==> src/rtl/cpu_pkg.sv <==
// Shared CPU definitions: register-file geometry and the pipeline sequencer
// state encoding.
package cpu_pkg;

  localparam int unsigned REG_W    = 5;
  localparam int unsigned ZERO_REG = 31;
  localparam int unsigned CNT_W    = 16;

  typedef enum logic [1:0] {
    RUN,
    FREEZE,
    REDIRECT
  } seq_state_t;

endpackage

==> src/rtl/pipeline_sequencer_if.sv <==
// Hazard inputs from the datapath and stall/flush controls back to it.
// The datapath is the master; the sequencer is the slave.
interface pipeline_sequencer_if #(
  parameter int unsigned REG_W = cpu_pkg::REG_W,
  parameter int unsigned CNT_W = cpu_pkg::CNT_W
);

  logic             id_ex_mem_read;
  logic [REG_W-1:0] id_ex_rd;
  logic [REG_W-1:0] if_id_rn;
  logic [REG_W-1:0] if_id_rm;
  logic             if_id_uses_rn;
  logic             if_id_uses_rm;
  logic             ex_br_taken;
  logic             mem_busy;

  logic             pc_write;
  logic             if_id_write;
  logic             if_id_flush;
  logic             id_ex_bubble;
  logic             pipe_en;
  logic             br_redirect;
  logic [CNT_W-1:0] stall_cnt;
  logic [CNT_W-1:0] flush_cnt;

  modport master (
    output id_ex_mem_read, id_ex_rd, if_id_rn, if_id_rm,
           if_id_uses_rn, if_id_uses_rm, ex_br_taken, mem_busy,
    input  pc_write, if_id_write, if_id_flush, id_ex_bubble,
           pipe_en, br_redirect, stall_cnt, flush_cnt
  );

  modport slave (
    input  id_ex_mem_read, id_ex_rd, if_id_rn, if_id_rm,
           if_id_uses_rn, if_id_uses_rm, ex_br_taken, mem_busy,
    output pc_write, if_id_write, if_id_flush, id_ex_bubble,
           pipe_en, br_redirect, stall_cnt, flush_cnt
  );

endinterface

==> src/rtl/pipeline_sequencer_load_use_detect.sv <==
// Combinational load-use hazard detector: a load in ID/EX whose destination
// is read by the instruction in IF/ID. XZR never creates a dependency.
module load_use_detect #(
  parameter int unsigned REG_W    = cpu_pkg::REG_W,
  parameter int unsigned ZERO_REG = cpu_pkg::ZERO_REG
) (
  input  logic             id_ex_mem_read,
  input  logic [REG_W-1:0] id_ex_rd,
  input  logic [REG_W-1:0] if_id_rn,
  input  logic [REG_W-1:0] if_id_rm,
  input  logic             if_id_uses_rn,
  input  logic             if_id_uses_rm,
  output logic             lu
);

  localparam logic [REG_W-1:0] ZR = REG_W'(ZERO_REG);

  logic hit_rn;
  logic hit_rm;

  always_comb begin
    hit_rn = if_id_uses_rn && (id_ex_rd == if_id_rn);
    hit_rm = if_id_uses_rm && (id_ex_rd == if_id_rm);
    lu     = id_ex_mem_read && (id_ex_rd != ZR) && (hit_rn || hit_rm);
  end

endmodule

==> src/rtl/pipeline_sequencer.sv <==
// Central stall/flush controller for the 5-stage pipeline: load-use stalls,
// taken-branch flushes, data-memory freezes and saturating event counters.
module pipeline_sequencer #(
  parameter int unsigned REG_W    = 5,
  parameter int unsigned CNT_W    = 16,
  parameter int unsigned ZERO_REG = 31
) (
  input logic                 clk,
  input logic                 reset,
  pipeline_sequencer_if.slave bus
);

  import cpu_pkg::*;

  seq_state_t       state;
  seq_state_t       state_nxt;
  logic             br_pend;
  logic             br_pend_nxt;
  logic             lu;
  logic             do_branch;
  logic             do_stall;
  logic [CNT_W-1:0] stall_cnt_q;
  logic [CNT_W-1:0] flush_cnt_q;

  load_use_detect #(
    .REG_W   (REG_W),
    .ZERO_REG(ZERO_REG)
  ) u_lu (
    .id_ex_mem_read(bus.id_ex_mem_read),
    .id_ex_rd      (bus.id_ex_rd),
    .if_id_rn      (bus.if_id_rn),
    .if_id_rm      (bus.if_id_rm),
    .if_id_uses_rn (bus.if_id_uses_rn),
    .if_id_uses_rm (bus.if_id_uses_rm),
    .lu            (lu)
  );

  // Freeze outranks everything; the first cycle out of FREEZE behaves as RUN.
  always_comb begin
    do_branch = !bus.mem_busy && (bus.ex_br_taken || (state == REDIRECT));
    do_stall  = !bus.mem_busy && !do_branch && lu;
  end

  always_ff @(posedge clk or posedge reset) begin
    if (reset) begin
      state   <= RUN;
      br_pend <= 1'b0;
    end else begin
      state   <= state_nxt;
      br_pend <= br_pend_nxt;
    end
  end

  always_comb begin
    state_nxt   = RUN;
    br_pend_nxt = br_pend;
    if (bus.mem_busy) begin
      state_nxt   = FREEZE;
      br_pend_nxt = br_pend || bus.ex_br_taken;
    end else begin
      if ((state == FREEZE) && br_pend) state_nxt = REDIRECT;
      if (do_branch) br_pend_nxt = 1'b0;
    end
  end

  always_comb begin
    bus.pc_write     = 1'b1;
    bus.if_id_write  = 1'b1;
    bus.if_id_flush  = 1'b0;
    bus.id_ex_bubble = 1'b0;
    bus.pipe_en      = 1'b1;
    bus.br_redirect  = 1'b0;
    if (reset) begin
      bus.pc_write     = 1'b0;
      bus.if_id_write  = 1'b0;
      bus.if_id_flush  = 1'b1;
      bus.id_ex_bubble = 1'b1;
      bus.pipe_en      = 1'b0;
    end else if (bus.mem_busy) begin
      bus.pc_write    = 1'b0;
      bus.if_id_write = 1'b0;
      bus.pipe_en     = 1'b0;
    end else if (do_branch) begin
      bus.if_id_flush  = 1'b1;
      bus.id_ex_bubble = 1'b1;
      bus.br_redirect  = 1'b1;
    end else if (do_stall) begin
      bus.pc_write     = 1'b0;
      bus.if_id_write  = 1'b0;
      bus.id_ex_bubble = 1'b1;
    end
  end

  always_ff @(posedge clk or posedge reset) begin
    if (reset) begin
      stall_cnt_q <= '0;
      flush_cnt_q <= '0;
    end else begin
      if (do_stall && (stall_cnt_q != '1)) stall_cnt_q <= stall_cnt_q + 1'b1;
      if (do_branch && (flush_cnt_q != '1)) flush_cnt_q <= flush_cnt_q + 1'b1;
    end
  end

  always_comb begin
    bus.stall_cnt = stall_cnt_q;
    bus.flush_cnt = flush_cnt_q;
  end

endmodule

==> src/flat_wrapper.sv <==
// flat-port wrapper written by rule: the top's interface ports become plain ports
module pipeline_sequencer_flat import cpu_pkg::*;
#(
  parameter int unsigned REG_W    = 5,
  parameter int unsigned CNT_W    = 16,
  parameter int unsigned ZERO_REG = 31
)
  (clk, reset, bus_id_ex_mem_read, bus_id_ex_rd, bus_if_id_rn, bus_if_id_rm, bus_if_id_uses_rn, bus_if_id_uses_rm, bus_ex_br_taken, bus_mem_busy, bus_pc_write, bus_if_id_write, bus_if_id_flush, bus_id_ex_bubble, bus_pipe_en, bus_br_redirect, bus_stall_cnt, bus_flush_cnt);
  pipeline_sequencer_if #(.REG_W(REG_W), .CNT_W(CNT_W)) bus_i ();
  input logic clk;
  input logic reset;
  input wire logic [$bits(bus_i.id_ex_mem_read)-1:0] bus_id_ex_mem_read;
  input wire logic [$bits(bus_i.id_ex_rd)-1:0] bus_id_ex_rd;
  input wire logic [$bits(bus_i.if_id_rn)-1:0] bus_if_id_rn;
  input wire logic [$bits(bus_i.if_id_rm)-1:0] bus_if_id_rm;
  input wire logic [$bits(bus_i.if_id_uses_rn)-1:0] bus_if_id_uses_rn;
  input wire logic [$bits(bus_i.if_id_uses_rm)-1:0] bus_if_id_uses_rm;
  input wire logic [$bits(bus_i.ex_br_taken)-1:0] bus_ex_br_taken;
  input wire logic [$bits(bus_i.mem_busy)-1:0] bus_mem_busy;
  output wire logic [$bits(bus_i.pc_write)-1:0] bus_pc_write;
  output wire logic [$bits(bus_i.if_id_write)-1:0] bus_if_id_write;
  output wire logic [$bits(bus_i.if_id_flush)-1:0] bus_if_id_flush;
  output wire logic [$bits(bus_i.id_ex_bubble)-1:0] bus_id_ex_bubble;
  output wire logic [$bits(bus_i.pipe_en)-1:0] bus_pipe_en;
  output wire logic [$bits(bus_i.br_redirect)-1:0] bus_br_redirect;
  output wire logic [$bits(bus_i.stall_cnt)-1:0] bus_stall_cnt;
  output wire logic [$bits(bus_i.flush_cnt)-1:0] bus_flush_cnt;
  assign bus_i.id_ex_mem_read = bus_id_ex_mem_read;
  assign bus_i.id_ex_rd = bus_id_ex_rd;
  assign bus_i.if_id_rn = bus_if_id_rn;
  assign bus_i.if_id_rm = bus_if_id_rm;
  assign bus_i.if_id_uses_rn = bus_if_id_uses_rn;
  assign bus_i.if_id_uses_rm = bus_if_id_uses_rm;
  assign bus_i.ex_br_taken = bus_ex_br_taken;
  assign bus_i.mem_busy = bus_mem_busy;
  assign bus_pc_write = bus_i.pc_write;
  assign bus_if_id_write = bus_i.if_id_write;
  assign bus_if_id_flush = bus_i.if_id_flush;
  assign bus_id_ex_bubble = bus_i.id_ex_bubble;
  assign bus_pipe_en = bus_i.pipe_en;
  assign bus_br_redirect = bus_i.br_redirect;
  assign bus_stall_cnt = bus_i.stall_cnt;
  assign bus_flush_cnt = bus_i.flush_cnt;
  pipeline_sequencer #(.REG_W(REG_W), .CNT_W(CNT_W), .ZERO_REG(ZERO_REG)) u_core (.clk(clk), .reset(reset), .bus(bus_i));
endmodule
==> config.mk <==
export PLATFORM = asap7
export DESIGN_NAME = pipeline_sequencer_flat
export DESIGN_NICKNAME = d
export VERILOG_FILES = /design/src/rtl/cpu_pkg.sv /design/src/rtl/pipeline_sequencer_if.sv /design/src/rtl/pipeline_sequencer_load_use_detect.sv /design/src/rtl/pipeline_sequencer.sv /design/src/flat_wrapper.sv
export SDC_FILE = /design/constraint.sdc
export NUM_CORES = 1
export LEC_CHECK = 0
export ABC_AREA = 1
export BUFFER_PORTS_ARGS = -buffer_cell BUFx2_ASAP7_75t_R
export CAP_MARGIN = 20
export CORE_ASPECT_RATIO = 0.9
export CORE_MARGIN = 1
export CORE_UTILIZATION = 60
export CORNER = TC
export CTS_BUF_LIST = BUFx4_ASAP7_75t_R
export DETAILED_ROUTE_END_ITERATION = 8
export PLACE_DENSITY = 0.85
export SYNTH_ARGS = -nofsm -noshare
export SYNTH_HDL_FRONTEND = slang
export SYNTH_HIERARCHICAL = 1
export SYNTH_MINIMUM_KEEP_SIZE = 0
export SYNTH_SLANG_ARGS = --single-unit
==> constraint.sdc <==
# times in ps, capacitances in fF
create_clock -name clk -period 425 [get_ports clk]
set_input_delay 63.75 -clock clk [delete_from_list [all_inputs] [get_ports clk]]
set_output_delay 63.75 -clock clk [all_outputs]
set_load 1 [all_outputs]
# ---- After elaboration in Yosys (flattened, before gate mapping)
# Cells that the tools add are included.
dict set report classes {
  order_cmp 0
  bitwise 0
  reduce_logical 16
  n_addsub 2
  div 0
  n_mux 18
  n_eq_ne 7
  shift 0
  multipliers 0
}
# cell n
set ops {}
lappend ops {{adder 16 x 1 -> 16 bit (second input constant)} 2}
lappend ops {{!= test 16 bit (second input constant)} 2}
lappend ops {{two-way mux 1 bit} 16}
lappend ops {{== test 5 bit} 2}
lappend ops {{logical AND 1 bit} 10}
lappend ops {{!= test 5 bit (second input constant)} 1}
lappend ops {{two-way mux 2 bit} 2}
lappend ops {{logical OR 1 bit} 3}
lappend ops {{== test 2 x 1 -> 1 bit (second input constant)} 1}
lappend ops {{== test 2 bit (second input constant)} 1}
lappend ops {{logical NOT 1 bit} 2}
lappend ops {{nonzero test 2 bit} 1}
dict set report word_totals {
  mem_count 0
  out_inout_bits 38
  rom_bits 0
  word_cells 47
  mem_bits_rw 0
  ff_bits 35
  latch_bits 0
  in_bits 22
}

# ---- Longest topological paths before layout
# Gate-level depths: netlist (run 1).
dict set report depth {
  ltp_word 10
  ltp_mapped 12
  mapped_depth_nobuf 11
}

# ---- Cells and area by module
# The synthesis (run 1) kept the hierarchy.
# module cells_per_inst instances seq_area_each_um2 area_each_um2
set by_module_without_submodules {}
lappend by_module_without_submodules {pipeline_sequencer 277 1 13.268 35.240}
lappend by_module_without_submodules {load_use_detect 25 1 0.000 3.106}

# ---- Worst setup path after synthesis (run 1)
# OpenSTA, ideal clock, no wires.
dict set report synth_timing {
  kind {input to output}
  start {in bus_if_id_rm[4]}
  end {out bus_pc_write}
  setup_slack_ps 129.7
  n_path_buf 1
  required_ps 361.2
  stages 9
  arrival_time_ps 231.6
  path_cell_list {XOR2x1 > NOR2x1 > NAND3x1 > AOI21x1 > NAND2x1 > NOR2x2 > INVx3 > AND2x2 > BUFx2}
}
dict set report synth_via {
  elab_chain_cells 9
}
# item line_no
set synth_rtl {}
lappend synth_rtl {{start, declared} flat_wrapper.sv:15} ;# input wire logic [$bits(bus_i.if_id_rm)-1:0] bus_if_id_rm;
lappend synth_rtl {{== test 5 bit} pipeline_sequencer_load_use_detect.sv:23} ;# hit_rm = if_id_uses_rm && (id_ex_rd == if_id_rm);
lappend synth_rtl {{logical AND 1 bit} pipeline_sequencer_load_use_detect.sv:23}
lappend synth_rtl {{logical OR 1 bit} pipeline_sequencer_load_use_detect.sv:24} ;# lu = id_ex_mem_read && (id_ex_rd != ZR) && (hit_rn || hit_rm);
lappend synth_rtl {{logical AND 1 bit} pipeline_sequencer_load_use_detect.sv:24}
lappend synth_rtl {{named net u_core.lu} pipeline_sequencer.sv:19} ;# logic lu;
lappend synth_rtl {{logical AND 1 bit} pipeline_sequencer.sv:41} ;# do_stall = !bus.mem_busy && !do_branch && lu;
lappend synth_rtl {{two-way mux 1 bit (4 in series)} n/a}
lappend synth_rtl {{end, declared} flat_wrapper.sv:20} ;# output wire logic [$bits(bus_i.pc_write)-1:0] bus_pc_write;
# The timed path passes the listed nets, and every way through them passes these cells.

# ---- Final worst setup path (run 1)
dict set report layout_timing {
  start {in bus_id_ex_rd[4]}
  end {out bus_pc_write}
}
dict set report layout_via {
  elab_chain_cells 9
  word_cells_on_any_way 13
  classes_between {eq/ne (3); mux (4); reduce/logical (6)}
}
# item line_no
set layout_rtl {}
lappend layout_rtl {{start, declared} flat_wrapper.sv:13} ;# input wire logic [$bits(bus_i.id_ex_rd)-1:0] bus_id_ex_rd;
lappend layout_rtl {{== test 5 bit, on equally long branches} {pipeline_sequencer_load_use_detect.sv:22, pipeline_sequencer_load_use_detect.sv:23}}
lappend layout_rtl {{logical AND 1 bit, on equally long branches} {pipeline_sequencer_load_use_detect.sv:22, pipeline_sequencer_load_use_detect.sv:23}}
lappend layout_rtl {{logical OR 1 bit} pipeline_sequencer_load_use_detect.sv:24}
lappend layout_rtl {{logical AND 1 bit (*)} pipeline_sequencer_load_use_detect.sv:24}
lappend layout_rtl {{named net u_core.lu} pipeline_sequencer.sv:19}
lappend layout_rtl {{logical AND 1 bit (*)} pipeline_sequencer.sv:41}
lappend layout_rtl {{two-way mux 1 bit (*)} pipeline_sequencer.sv:87} ;# end else if (do_stall) begin
lappend layout_rtl {{two-way mux 1 bit (*)} pipeline_sequencer.sv:83} ;# end else if (do_branch) begin
lappend layout_rtl {{two-way mux 1 bit (*)} pipeline_sequencer.sv:79} ;# end else if (bus.mem_busy) begin
lappend layout_rtl {{two-way mux 1 bit (*)} pipeline_sequencer.sv:73} ;# if (reset) begin
# The timed path passes the listed nets; every way through them passes the cells marked *.

==> summary.txt, run 1 <==
Synthesis
  – Synth async-reset ratio: 1.00
  – Commonest cells post-synth: NOR2x1 (62), INVx1 (50), NAND2x1 (46)
  – Post-Synthesis Cells: 302
  – Complex-gate fraction of the synthesized area: 0.118
  – Most numerous cell in the Yosys netlist: NOR2x1
  – Synthesized area: 38.3 um^2
  – Cell taking the most area after synthesis: DFFASRHQNx1
  – Adder-cell share of the synthesized area: 0
  – Largest cells by area after synthesis: DFFASRHQNx1 (35%), NOR2x1 (14%), NAND2x1 (10%), XOR2x2 (7.1%), AOI21x1 (6.1%)
  – Seq/Total Area, Yosys: 0.346
  – Synth Register Bits: 35
  – Simple-Gate Fraction of Synth Area: 0.346
  – Post-synthesis cell type count: 24
  – Combinational family with the most area after synthesis: simple AND/OR/NAND/NOR gates
  – Syn Area/Cell: 0.127 um^2
  – Syn. warnings: 34
  – Post-synth top area share: 0.346
  – XOR/XNOR Fraction of Synth Area: 0.117
  – Synth Flop Type: DFFASRHQNx1

Global route
  – First-pass GRT wire length: 1120 um
  – Pin count of the biggest net entering global routing: 28
  – Number of global-route vias before repair: 2,521
  – Gr ovfl total: 0
  – GRT Util Overall: 0.0883

Worst setup path
  – Most frequent cell on the critical path: BUFx2
  – Setup CP Type: in2out
  – CP max stage cell: AND2x2
  – CP Cell Sequence: BUFx2 -> XOR2x1 -> NOR2x1 -> NAND3x1 -> AOI21x1 -> NAND2x1 -> NOR2x2 -> INVx3 -> AND2x2 -> BUFx2
  – Worst-path maximum fanout: 5
  – Data arrival time of the critical path: 269 ps
  – CP endpoint: bus_pc_write
  – Reg2Reg Setup Slack: 115 ps
  – R2R depth: 6
  – CP peak stage delay: 26 ps
  – Worst Setup SP: bus_id_ex_rd[4]
  – RR Endpoint: u_core/bus.stall_cnt[11]
  – Worst EP required: 361 ps
  – Source of the worst register-to-register timing path: u_core/bus.stall_cnt[1]
  – Critical Path Start Type: input pin
  – Setup crit end kind: output pin

Final layout
  – Layout area overhead: 20.7%
  – Number of antenna diodes: 0
  – Final #Nets: 423
  – Fraction of layout cells with a size suffix above 1: 0.289
  – Layout filler cell count: 358
  – Non-filler cells, final: 455

Power and ir drop
  – Worst vdd ir: 0.00200 V
  – Power density cells: 6240 nW/um^2
  – Pleak: 0.0339 uW

Place
  – Gpl congestion: 0.593
  – Placed insts: 448
  – DP Wirelength: 585 um
  – Port Buffers: 59
  – DP Worst Slack: 65.6 ps

CTS
  – Clk slew on worst S/H paths: 22 ps
  – Post_cts resized: 0
  – Post-CTS Setup Inserts: 0
  – H-tree levels: 2
  – Sink Count: 35
  – Post-CTS Hold Fix Bufs: 0
  – CTS tree: built
  – Num CTS Buffers: 5
  – Worst skew pair latency: 56 ps
  – Root buffer cell: BUFx4
  – Max Buffers Root-to-Sink: 2

STA
  – Setup TNS: 0 ps
  – RSZ-0062 raised after global routing: no
  – Setup violations, final: 0
  – Worst hold slack: 12.8 ps
  – Final period util: 0.783
  – Slew HR: 0.660
  – Slew Limit Fails: 0
  – Fin crit period: 333 ps
  – Max Fclk: 3000 MHz
  – Least-Margin Pin Slew: 109 ps
  – Final WS setup: 92.2 ps
  – Worst Clk Skew: 3.75 ps
  – Endpoints failing hold: 0

Drt
  – Antenna-violating nets left: 0
  – DR pass1 iterations: 3
  – Vias: 2,651
  – M4 WL: 80 um
  – Max Used Layer: M5
  – M3 wire length: 317 um
  – Iter 0 DRT Violations: 30
  – Drt drc: 0
  – M2 WL: 249 um
  – Vias per std cell: 5.83
  – Detailed Route WL: 672 um
  – Routed len/inst: 1.48 um

Floorplanning
  – FP Rows: 27
  – Core Area: 61.0 um^2
  – Top Ports: 60
  – Starting Density: 0.628
  – Die area: 99.9 um^2
  – Die X: 10.4 um
  – Die Ht: 9.58 um

Hold path
  – HP Class: in2reg

Job
  – Max_cap viols: 0

Run status
  – Status: finished, final reports clean
==> cell families (layout without fill, tap and decap cells) <==
| group | after synthesis | after routing |
|---|---|---|
| buffers and inverters | 58 | 123 |
| XOR/XNOR | 27 | 27 |
| flip-flops | 35 | 35 |
| other | 1 | 35 |
| AND/OR/NAND/NOR | 141 | 141 |
| AO/OA/AOI/OAI | 40 | 40 |
==> stage by stage <==
stage / util / power (uW) / area, um^2
4_1_cts: 0.758 / 291 / 46.3
2_1_floorplan: - / 204 / 39.8
3_5_place_dp: 0.747 / 235 / 45.6
6_report: 0.758 / 289 / 46.3
5_1_grt: 0.758 / 300 / 46.3
3_3_place_gp: 0.747 / 233 / 45.6
==> power by group <==
group	switching, uW	internal (uW)	total [uW]
clock	33.9	23.4	57.4
combinational	64.2	51.3	116
sequential	21.2	94.8	116
==> sequential cells by signal (all words and copies together) (netlist names) <==
| register | count |
|---|---|
| u_core/bus.stall_cnt | 16 |
| u_core/br_pend | 1 |
| u_core/state | 2 |
| u_core/bus.flush_cnt | 16 |
==> layout by cell type (no fill, tap or decap) <==
cell         count
AND2x2          17
AND2x4           1
AND3x1           1
AND4x1           1
AO21x1           4
AOI21x1         20
BUFx2           59
BUFx3            1
BUFx4            5
DFFASRHQNx1     35
INVx1           50
INVx2            4
INVx3            2
INVx4            2
NAND2x1         46
NAND2x2          2
NAND3x1          3
NOR2x1          62
NOR2x2           4
NOR3x1           4
OA21x2           2
OAI21x1         14
TIEHIx1         35
XOR2x1          10
XOR2x2          17
==> worst min path at each step <==
stage	startpoint	slack, ps	cells after the start	to
finish	bus_mem_busy	13	1	u_core/state[0]
global route	bus_mem_busy	10	1	u_core/state[0]
CTS	bus_mem_busy	12	1	u_core/state[0]
detailed placement	u_core/bus.stall_cnt[15]	61	1	u_core/bus.stall_cnt[15]
global placement	u_core/bus.stall_cnt[15]	61	1	u_core/bus.stall_cnt[15]
floorplan	bus_mem_busy	53	0	u_core/state[0]
==> final cells by class <==
class,count,area (um^2),share of cell area
Multi-Input combinational cell,208,22.3,0.481
Sequential cell,35,13.3,0.287
Timing Repair Buffer,60,4.39,0.0948
Inverter,56,2.58,0.0558
Tap cell,54,1.57,0.0340
Tie cell,35,1.53,0.0331
Clock buffer,5,0.510,0.0110
Clock inverter,2,0.160,0.00347
==> critical path, delay by kind of cell <==
kind	cells	cell delay [ps]
AO/OA/AOI/OAI	1	16
XOR/XNOR	1	24
buffers and inverters	3	61
AND/OR/NAND/NOR	5	102
==> metal layers <==
metal | track usage | vias to the layer above
M3 | 0.168 | 149
M7 | 0 | -
M1 | - | 1044
M5 | 0.0344 | 0
M4 | 0.0382 | 31
M2 | 0.193 | 1427
M6 | 0 | 0
Power figures use the tool's default switching activity.
==> run 2: changes to the inputs <==
--- a/config.mk
+++ b/config.mk
@@ -5,16 +5,16 @@
 export SDC_FILE = /design/constraint.sdc
 export NUM_CORES = 1
 export LEC_CHECK = 0
-export ABC_AREA = 1
+export ABC_AREA = 0
 export BUFFER_PORTS_ARGS = -buffer_cell BUFx2_ASAP7_75t_R
 export CAP_MARGIN = 20
 export CORE_ASPECT_RATIO = 0.9
 export CORE_MARGIN = 1
-export CORE_UTILIZATION = 60
+export CORE_UTILIZATION = 55
 export CORNER = TC
 export CTS_BUF_LIST = BUFx4_ASAP7_75t_R
 export DETAILED_ROUTE_END_ITERATION = 8
-export PLACE_DENSITY = 0.85
+export PLACE_DENSITY = 0.81
 export SYNTH_ARGS = -nofsm -noshare
 export SYNTH_HDL_FRONTEND = slang
 export SYNTH_HIERARCHICAL = 1
==> constraint.sdc (replaced) <==
# times in ps, capacitances in fF
create_clock -name clk -period 340 [get_ports clk]
set_input_delay 51 -clock clk [delete_from_list [all_inputs] [get_ports clk]]
set_output_delay 51 -clock clk [all_outputs]
set_load 1 [all_outputs]
==> run 2 against run 1 <==
Compared with the run above: largest cell class unchanged; critical endpoint unchanged; clock skew increased by 0.48 ps; hold slack worse by 9.5 ps; cell count fell by 23%; synthesized cell count is 35% lower; critical path depth shrank 1; clock power increased by 29%; via count is 21% lower; final area down 20%; sequential share of layout area grew 7.0 points; sequential power grew 18%; synthesized area shrank 25%; critical path type unchanged.
==> summary.txt, run 2 <==
CTS
  – Clk slew on worst S/H paths: 22 ps (about the same)
  – Root buffer cell: BUFx4 (unchanged)
  – Max Buffers Root-to-Sink: 2 (unchanged)
  – Post-CTS Setup Inserts: 0 (unchanged)
  – Sink Count: 35 (unchanged)
  – CTS tree: built (unchanged)
  – H-tree levels: 2 (unchanged)
  – Worst skew pair latency: 57 ps (was 56 ps)
  – Post-CTS Hold Fix Bufs: 0 (unchanged)
  – Post_cts resized: 0 (unchanged)
  – Num CTS Buffers: 5 (unchanged)

Synthesis
  – Synth Flop Type: DFFASRHQNx1 (unchanged)
  – Seq/Total Area, Yosys: 0.459 (was 0.346)
  – Simple-Gate Fraction of Synth Area: 0.239 (was 0.346)
  – Commonest cells post-synth: INVx1 (39), DFFASRHQNx1 (35), XNOR2x2 (31) (was NOR2x1 (62), INVx1 (50), NAND2x1 (46))
  – Complex-gate fraction of the synthesized area: 0.0580 (was 0.118)
  – Largest cells by area after synthesis: DFFASRHQNx1 (46%), XNOR2x2 (17%), OR4x1 (6.7%), INVx1 (5.9%), OR3x1 (4.8%) (was DFFASRHQNx1 (35%), NOR2x1 (14%), NAND2x1 (10%), XOR2x2 (7.1%), AOI21x1 (6.1%))
  – Post-synth top area share: 0.459 (was 0.346)
  – Synthesized area: 28.9 um^2 (was 38.3 um^2)
  – Synth async-reset ratio: 1.00 (unchanged)
  – Post-Synthesis Cells: 195 (was 302)
  – Synth Register Bits: 35 (unchanged)
  – Syn. warnings: 34 (unchanged)
  – Combinational family with the most area after synthesis: simple AND/OR/NAND/NOR gates (unchanged)
  – XOR/XNOR Fraction of Synth Area: 0.178 (was 0.117)
  – Most numerous cell in the Yosys netlist: INVx1 (was NOR2x1)
  – Adder-cell share of the synthesized area: 0 (unchanged)
  – Syn Area/Cell: 0.148 um^2 (was 0.127 um^2)
  – Post-synthesis cell type count: 22 (was 24)
  – Cell taking the most area after synthesis: DFFASRHQNx1 (unchanged)

Final layout
  – Final instance area: 37.2 um^2 (was 46.3 um^2)
  – Layout area overhead: 28.7% (was 20.7%)
  – Finished Core Util: 0.723 (was 0.758)
  – Fraction of layout cells with a size suffix above 1: 0.395 (was 0.289)
  – Layout filler cell count: 281 (was 358)
  – Area occupied by multi-input gates: 13.7 um^2 (was 22.3 um^2)
  – Number of antenna diodes: 0 (unchanged)
  – Final #Nets: 320 (was 423)
  – Commonest cells after routing, fill and taps aside: BUFx2 (59), INVx1 (39), DFFASRHQNx1 (35), TIEHIx1 (35), XNOR2x2 (31) (was NOR2x1 (62), BUFx2 (59), INVx1 (50))
  – Sequential cell area: 13.3 um^2 (unchanged)
  – Commonest non-fill, non-tap cell in the layout: BUFx2 (was NOR2x1)

Drt
  – Iter 0 DRT Violations: 17 (was 30)
  – M3 wire length: 255 um (was 317 um)
  – Routed len/inst: 1.54 um (was 1.48 um)
  – M2 WL: 176 um (was 249 um)
  – Drt drc: 0 (unchanged)
  – Vias: 2,106 (was 2,651)
  – M4 WL: 83 um (was 80 um)
  – Detailed Route WL: 538 um (was 672 um)
  – DR pass1 iterations: 3 (unchanged)
  – Vias per std cell: 6.03 (was 5.83)
  – Antenna-violating nets left: 0 (unchanged)

Global route
  – Gr ovfl total: 0 (unchanged)
  – GRT Util Overall: 0.0828 (was 0.0883)
  – GRT Max-Usage Layer: M2 (unchanged)
  – M2 usage: 0.168 (was 0.193)
  – Pin count of the biggest net entering global routing: 36 (was 28)
  – GR Util M4: 0.0547 (was 0.0382)
  – First-pass GRT wire length: 888 um (was 1120 um)
  – M3 global-route usage: 0.157 (was 0.168)
  – Number of global-route vias before repair: 2,030 (was 2,521)

Hold path
  – HP Class: in2reg (unchanged)

STA
  – Slew Limit Fails: 0 (unchanged)
  – Fin crit period: 333 ps
  – Worst Clk Skew: 4.23 ps (was 3.75 ps)
  – Final WS setup: 6.91 ps (was 92.2 ps)
  – Endpoints failing hold: 0 (unchanged)
  – Max Fclk: 3000 MHz
  – Least-Margin Pin Slew: 107 ps (was 109 ps)
  – Setup violations, final: 0 (unchanged)
  – Slew HR: 0.667 (was 0.660)
  – Worst hold slack: 3.29 ps (was 12.8 ps)
  – RSZ-0062 raised after global routing: no (unchanged)
  – Final period util: 0.980

Place
  – Gpl congestion: 0.533 (was 0.593)
  – Placed cell area: 36.4 um^2 (was 45.6 um^2)
  – DP Wirelength: 440 um (was 585 um)
  – Port Buffers: 59 (unchanged)
  – DP Worst Slack: -15.3 ps (was 65.6 ps)

Power and ir drop
  – Worst vdd ir: 0.00249 V (was 0.00200 V)
  – Pleak: 0.0268 uW (was 0.0339 uW)
  – Total power: 305 uW (was 289 uW)
  – Power density cells: 8190 nW/um^2 (was 6240 nW/um^2)

Floorplanning
  – Top Ports: 60 (unchanged)
  – Core Area: 51.4 um^2 (was 61.0 um^2)
  – FP Rows: 25 (was 27)
  – Die X: 9.64 um (was 10.4 um)
  – Starting Density: 0.562 (was 0.628)
  – Die Ht: 8.88 um (was 9.58 um)
  – Die area: 85.6 um^2 (was 99.9 um^2)

Worst setup path
  – Data arrival time of the critical path: 282 ps (was 269 ps)
  – Critical Path Start Type: input pin (unchanged)
  – Worst-path maximum fanout: 7 (was 5)
  – Setup crit end kind: output pin (unchanged)
  – CP peak stage delay: 32 ps (was 26 ps)
  – CP max stage cell: AND2x2 (unchanged)
  – Setup CP Type: in2out (unchanged)
  – CP Cell Sequence: BUFx2 -> XNOR2x2 -> AND4x1 -> AND3x1 -> OA211x2 -> AND2x2 -> NAND2x1 -> AND2x2 -> BUFx2 (was BUFx2 -> XOR2x1 -> NOR2x1 -> NAND3x1 -> AOI21x1 -> NAND2x1 -> NOR2x2 -> INVx3 -> AND2x2 -> BUFx2)
  – Worst EP required: 289 ps (was 361 ps)

Job
  – Max_cap viols: 0 (unchanged)

Run status
  – Status: finished, final reports clean (unchanged)
==> run 2: path summary, 6_finish.rpt <==
kind | from | endpoint | slack [ps] | depth (start not counted)
hold reg to reg | u_core/bus.stall_cnt[15] | u_core/bus.stall_cnt[15] | 58 | 1
min in group asynchronous | reset | u_core/bus.stall_cnt[2] | 36 | 3
setup / recovery | bus_id_ex_rd[3] | bus_pc_write | 7 | 9
hold / removal | bus_mem_busy | u_core/state[0] | 3 | 1
setup reg to reg | u_core/bus.stall_cnt[1] | u_core/bus.stall_cnt[14] | 29 | 5
max in group asynchronous | reset | u_core/bus.stall_cnt[15] | 271 | 3
==> run 2: layer usage <==
layer	share of wire	vias to the layer above
M1	-	810
M2	0.33	1113
M3	0.47	155
M4	0.15	28
M5	0.041	0
M6	0	0
M7	0	-
==> run 2: layout make-up <==
cell class / count / area share
Multi-Input combinational cell: 118 / 0.369
Sequential cell: 35 / 0.357
Timing Repair Buffer: 64 / 0.127
Inverter: 39 / 0.0459
Tie cell: 35 / 0.0412
Tap cell: 50 / 0.0392
Clock buffer: 5 / 0.0137
Clock inverter: 3 / 0.00627
==> run 2: stage by stage <==
stage          TNS, ps  cells
2_1_floorplan        0    229
4_1_cts              0    349
3_3_place_gp     -30.0    341
6_report             0    349
5_1_grt              0    349
3_5_place_dp     -36.0    341
==> run 2: logic make-up after synthesis <==
group,Yosys count
buf+inv,41
compound gates,15
flops,35
simple gates,71
xor+xnor,32
other cells,1
==> run 2: critical path, delay by kind of cell <==
family                 cells  cell delay [ps]
AO/OA/AOI/OAI              1               28
XOR/XNOR                   1               30
buffers and inverters      2               39
AND/OR/NAND/NOR            5              132
==> run 2: where the power goes <==
part / internal, uW / leakage, uW / switching (uW)
combinational: 52.0 / 0.0200 / 41.0
sequential: 118 / 0.00593 / 19.3
clock: 30.4 / 0.000853 / 43.7
==> run 3: changes to the inputs <==
--- a/config.mk
+++ b/config.mk
@@ -6,6 +6,7 @@
 export NUM_CORES = 1
 export LEC_CHECK = 0
 export ABC_AREA = 0
+export ABC_CLOCK_PERIOD_IN_PS = 340
 export BUFFER_PORTS_ARGS = -buffer_cell BUFx2_ASAP7_75t_R
 export CAP_MARGIN = 20
 export CORE_ASPECT_RATIO = 0.9
@@ -15,6 +16,7 @@
 export CTS_BUF_LIST = BUFx4_ASAP7_75t_R
 export DETAILED_ROUTE_END_ITERATION = 8
 export PLACE_DENSITY = 0.81
+export SLEW_MARGIN = 20
 export SYNTH_ARGS = -nofsm -noshare
 export SYNTH_HDL_FRONTEND = slang
 export SYNTH_HIERARCHICAL = 1
==> constraint.sdc (replaced) <==
# times in ps, capacitances in fF
create_clock -name clk -period 340 [get_ports clk]
set_input_delay 68 -clock clk [delete_from_list [all_inputs] [get_ports clk]]
set_output_delay 68 -clock clk [all_outputs]
set_load 1 [all_outputs]
==> run 3 against run 2 <==
Compared with the run above: non-clock buffer count is 4 higher; total power is 1.7% lower; maximum frequency is 1.4% lower; register-to-register slack hardly changed; flip-flop and latch count stayed put; critical path type unchanged.
==> summary.txt, run 3 (synthesis gave the netlist of run 2 again) <==
Global route
  – GRT Util Overall: 0.0822 (was 0.0828)
  – Pin count of the biggest net entering global routing: 36 (unchanged)
  – Gr ovfl total: 0 (unchanged)
  – Number of global-route vias before repair: 2,083 (was 2,030)
  – First-pass GRT wire length: 889 um (was 888 um)

CTS
  – H-tree levels: 2 (unchanged)
  – Sink Count: 35 (unchanged)
  – Post-CTS Hold Fix Bufs: 0 (unchanged)
  – Max Buffers Root-to-Sink: 2 (unchanged)
  – Worst skew pair latency: 54 ps (was 57 ps)
  – Num CTS Buffers: 5 (unchanged)
  – Root buffer cell: BUFx4 (unchanged)
  – CTS tree: built (unchanged)
  – Clk slew on worst S/H paths: 21 ps (was 22 ps)

Floorplanning
  – Starting Density: 0.562 (unchanged)
  – FP Rows: 25 (unchanged)
  – Core Area: 51.4 um^2 (unchanged)
  – Die area: 85.6 um^2 (unchanged)
  – Die Ht: 8.88 um (unchanged)
  – Die X: 9.64 um (unchanged)
  – Top Ports: 60 (unchanged)

Drt
  – M3 wire length: 256 um (was 255 um)
  – Routed len/inst: 1.53 um (was 1.54 um)
  – Drt drc: 0 (unchanged)
  – Vias per std cell: 5.93 (was 6.03)
  – DR pass1 iterations: 4 (was 3)
  – Antenna-violating nets left: 0 (unchanged)
  – M4 WL: 75 um (was 83 um)
  – M2 WL: 185 um (was 176 um)
  – Vias: 2,089 (was 2,106)
  – Detailed Route WL: 538 um (unchanged)
  – Iter 0 DRT Violations: 22 (was 17)

Place
  – DP Worst Slack: -30.0 ps (was -15.3 ps)
  – Port Buffers: 59 (unchanged)
  – Gpl congestion: 0.538 (was 0.533)
  – DP Wirelength: 424 um (was 440 um)

Job
  – Max_cap viols: 0 (unchanged)

Worst setup path
  – Reg2Reg Setup Slack: 30 ps (was 29 ps)
  – Critical Path Start Type: input pin (unchanged)
  – Worst Setup SP: bus_if_id_rn[2] (was bus_id_ex_rd[3])
  – Worst-path maximum fanout: 2 (was 7)
  – Data arrival time of the critical path: 270 ps (was 282 ps)
  – Setup CP Type: in2out (unchanged)
  – Source of the worst register-to-register timing path: u_core/bus.stall_cnt[1] (unchanged)
  – Worst EP required: 272 ps (was 289 ps)
  – Setup crit end kind: output pin (unchanged)
  – R2R depth: 5 (unchanged)
  – RR Endpoint: u_core/bus.stall_cnt[14] (unchanged)
  – CP endpoint: bus_pc_write (unchanged)

STA
  – Final period util: 0.993 (was 0.980)
  – Final WS setup: 2.29 ps (was 6.91 ps)
  – Slew Limit Fails: 0 (unchanged)
  – Worst hold slack: 21.6 ps (was 3.29 ps)
  – Endpoints failing hold: 0 (unchanged)
  – Least-Margin Pin Slew: 102 ps (was 107 ps)
  – Worst Clk Skew: 3.16 ps (was 4.23 ps)
  – Fin crit period: 338 ps (was 333 ps)
  – Max Fclk: 2960 MHz (was 3000 MHz)
  – Setup TNS: 0 ps (unchanged)
  – Setup violations, final: 0 (unchanged)
  – Slew HR: 0.682 (was 0.667)

Final layout
  – Layout area overhead: 31.9% (was 28.7%)
  – Final #Nets: 324 (was 320)
  – Fraction of layout cells with a size suffix above 1: 0.404 (was 0.395)
  – Number of antenna diodes: 0 (unchanged)
  – Commonest non-fill, non-tap cell in the layout: BUFx2 (unchanged)
  – Commonest cells after routing, fill and taps aside: BUFx2 (49), INVx1 (39), DFFASRHQNx1 (35), TIEHIx1 (35), XNOR2x2 (31) (was BUFx2 (59), INVx1 (39), DFFASRHQNx1 (35), TIEHIx1 (35), XNOR2x2 (31))

Hold path
  – Worst hold stages: 1 (unchanged)
  – HP Class: in2reg (unchanged)

Run status
  – Status: finished, final reports clean (unchanged)

Power and ir drop
  – Power density cells: 7850 nW/um^2 (was 8190 nW/um^2)
  – Worst vdd ir: 0.00173 V (was 0.00249 V)
  – Total power: 299 uW (was 305 uW)
  – Pleak: 0.0289 uW (was 0.0268 uW)
run 3: worst min path at each step:
| stage | startpoint | to |
|---|---|---|
| final | bus_mem_busy | u_core/state[0] |
| after global routing | bus_mem_busy | u_core/state[0] |
| after CTS | bus_mem_busy | u_core/state[0] |
| after detailed placement | u_core/bus.stall_cnt[15] | u_core/bus.stall_cnt[15] |
| after global placement | u_core/bus.flush_cnt[15] | u_core/bus.flush_cnt[15] |
| after floorplan | u_core/bus.stall_cnt[15] | u_core/bus.stall_cnt[15] |
run 3: final cells by class:
cell class,instances,area (um^2)
flip-flops and latches,35,13.3
clock inverters,2,0.117
well taps,50,1.46
fillers,275,13.3
repair buffers,68,5.61
clock buffers,5,0.510
tie cells,35,1.53
multi-input cells,118,13.9
inverters,39,1.71
run 3: metal layers:
| layer | track usage | vias to the layer above | part of all wire |
|---|---|---|---|
| M4 | 0.0537 | 28 | 0.14 |
| M2 | 0.170 | 1107 | 0.34 |
| M6 | 0 | 0 | 0 |
| M7 | 0 | - | 0 |
| M3 | 0.155 | 135 | 0.48 |
| M1 | - | 819 | - |
| M5 | 0.0274 | 0 | 0.037 |
run 3: timing repair:
item	4_1_cts	5_1_grt
pin swaps	3	10
gates resized for setup	7	16
cloned	0	0
endpoints found under the setup margin	3	3
setup buffers	1	1
run 3: power by group:
| part | internal [uW] | switching [uW] |
|---|---|---|
| Sequential | 118 | 19.0 |
| Combinational | 53.9 | 41.1 |
| Clock | 28.1 | 39.0 |
run 3: metrics by stage:
step,utilization,std cells,instance area [um^2]
after floorplan,-,229,30.4
after global placement,0.712,343,36.6
after detailed placement,0.712,343,36.6
after CTS,0.731,351,37.6
after global routing,0.742,352,38.1
final,0.742,352,38.1
run 3: worst max-delay path: stages:
cell,delay (ps)
BUFx4f,14
XNOR2x2,28
AND4x1,30
AND3x1,24
OA211x2,30
AND2x4,23
NAND2x2,10
AND2x4,23
BUFx6f,16
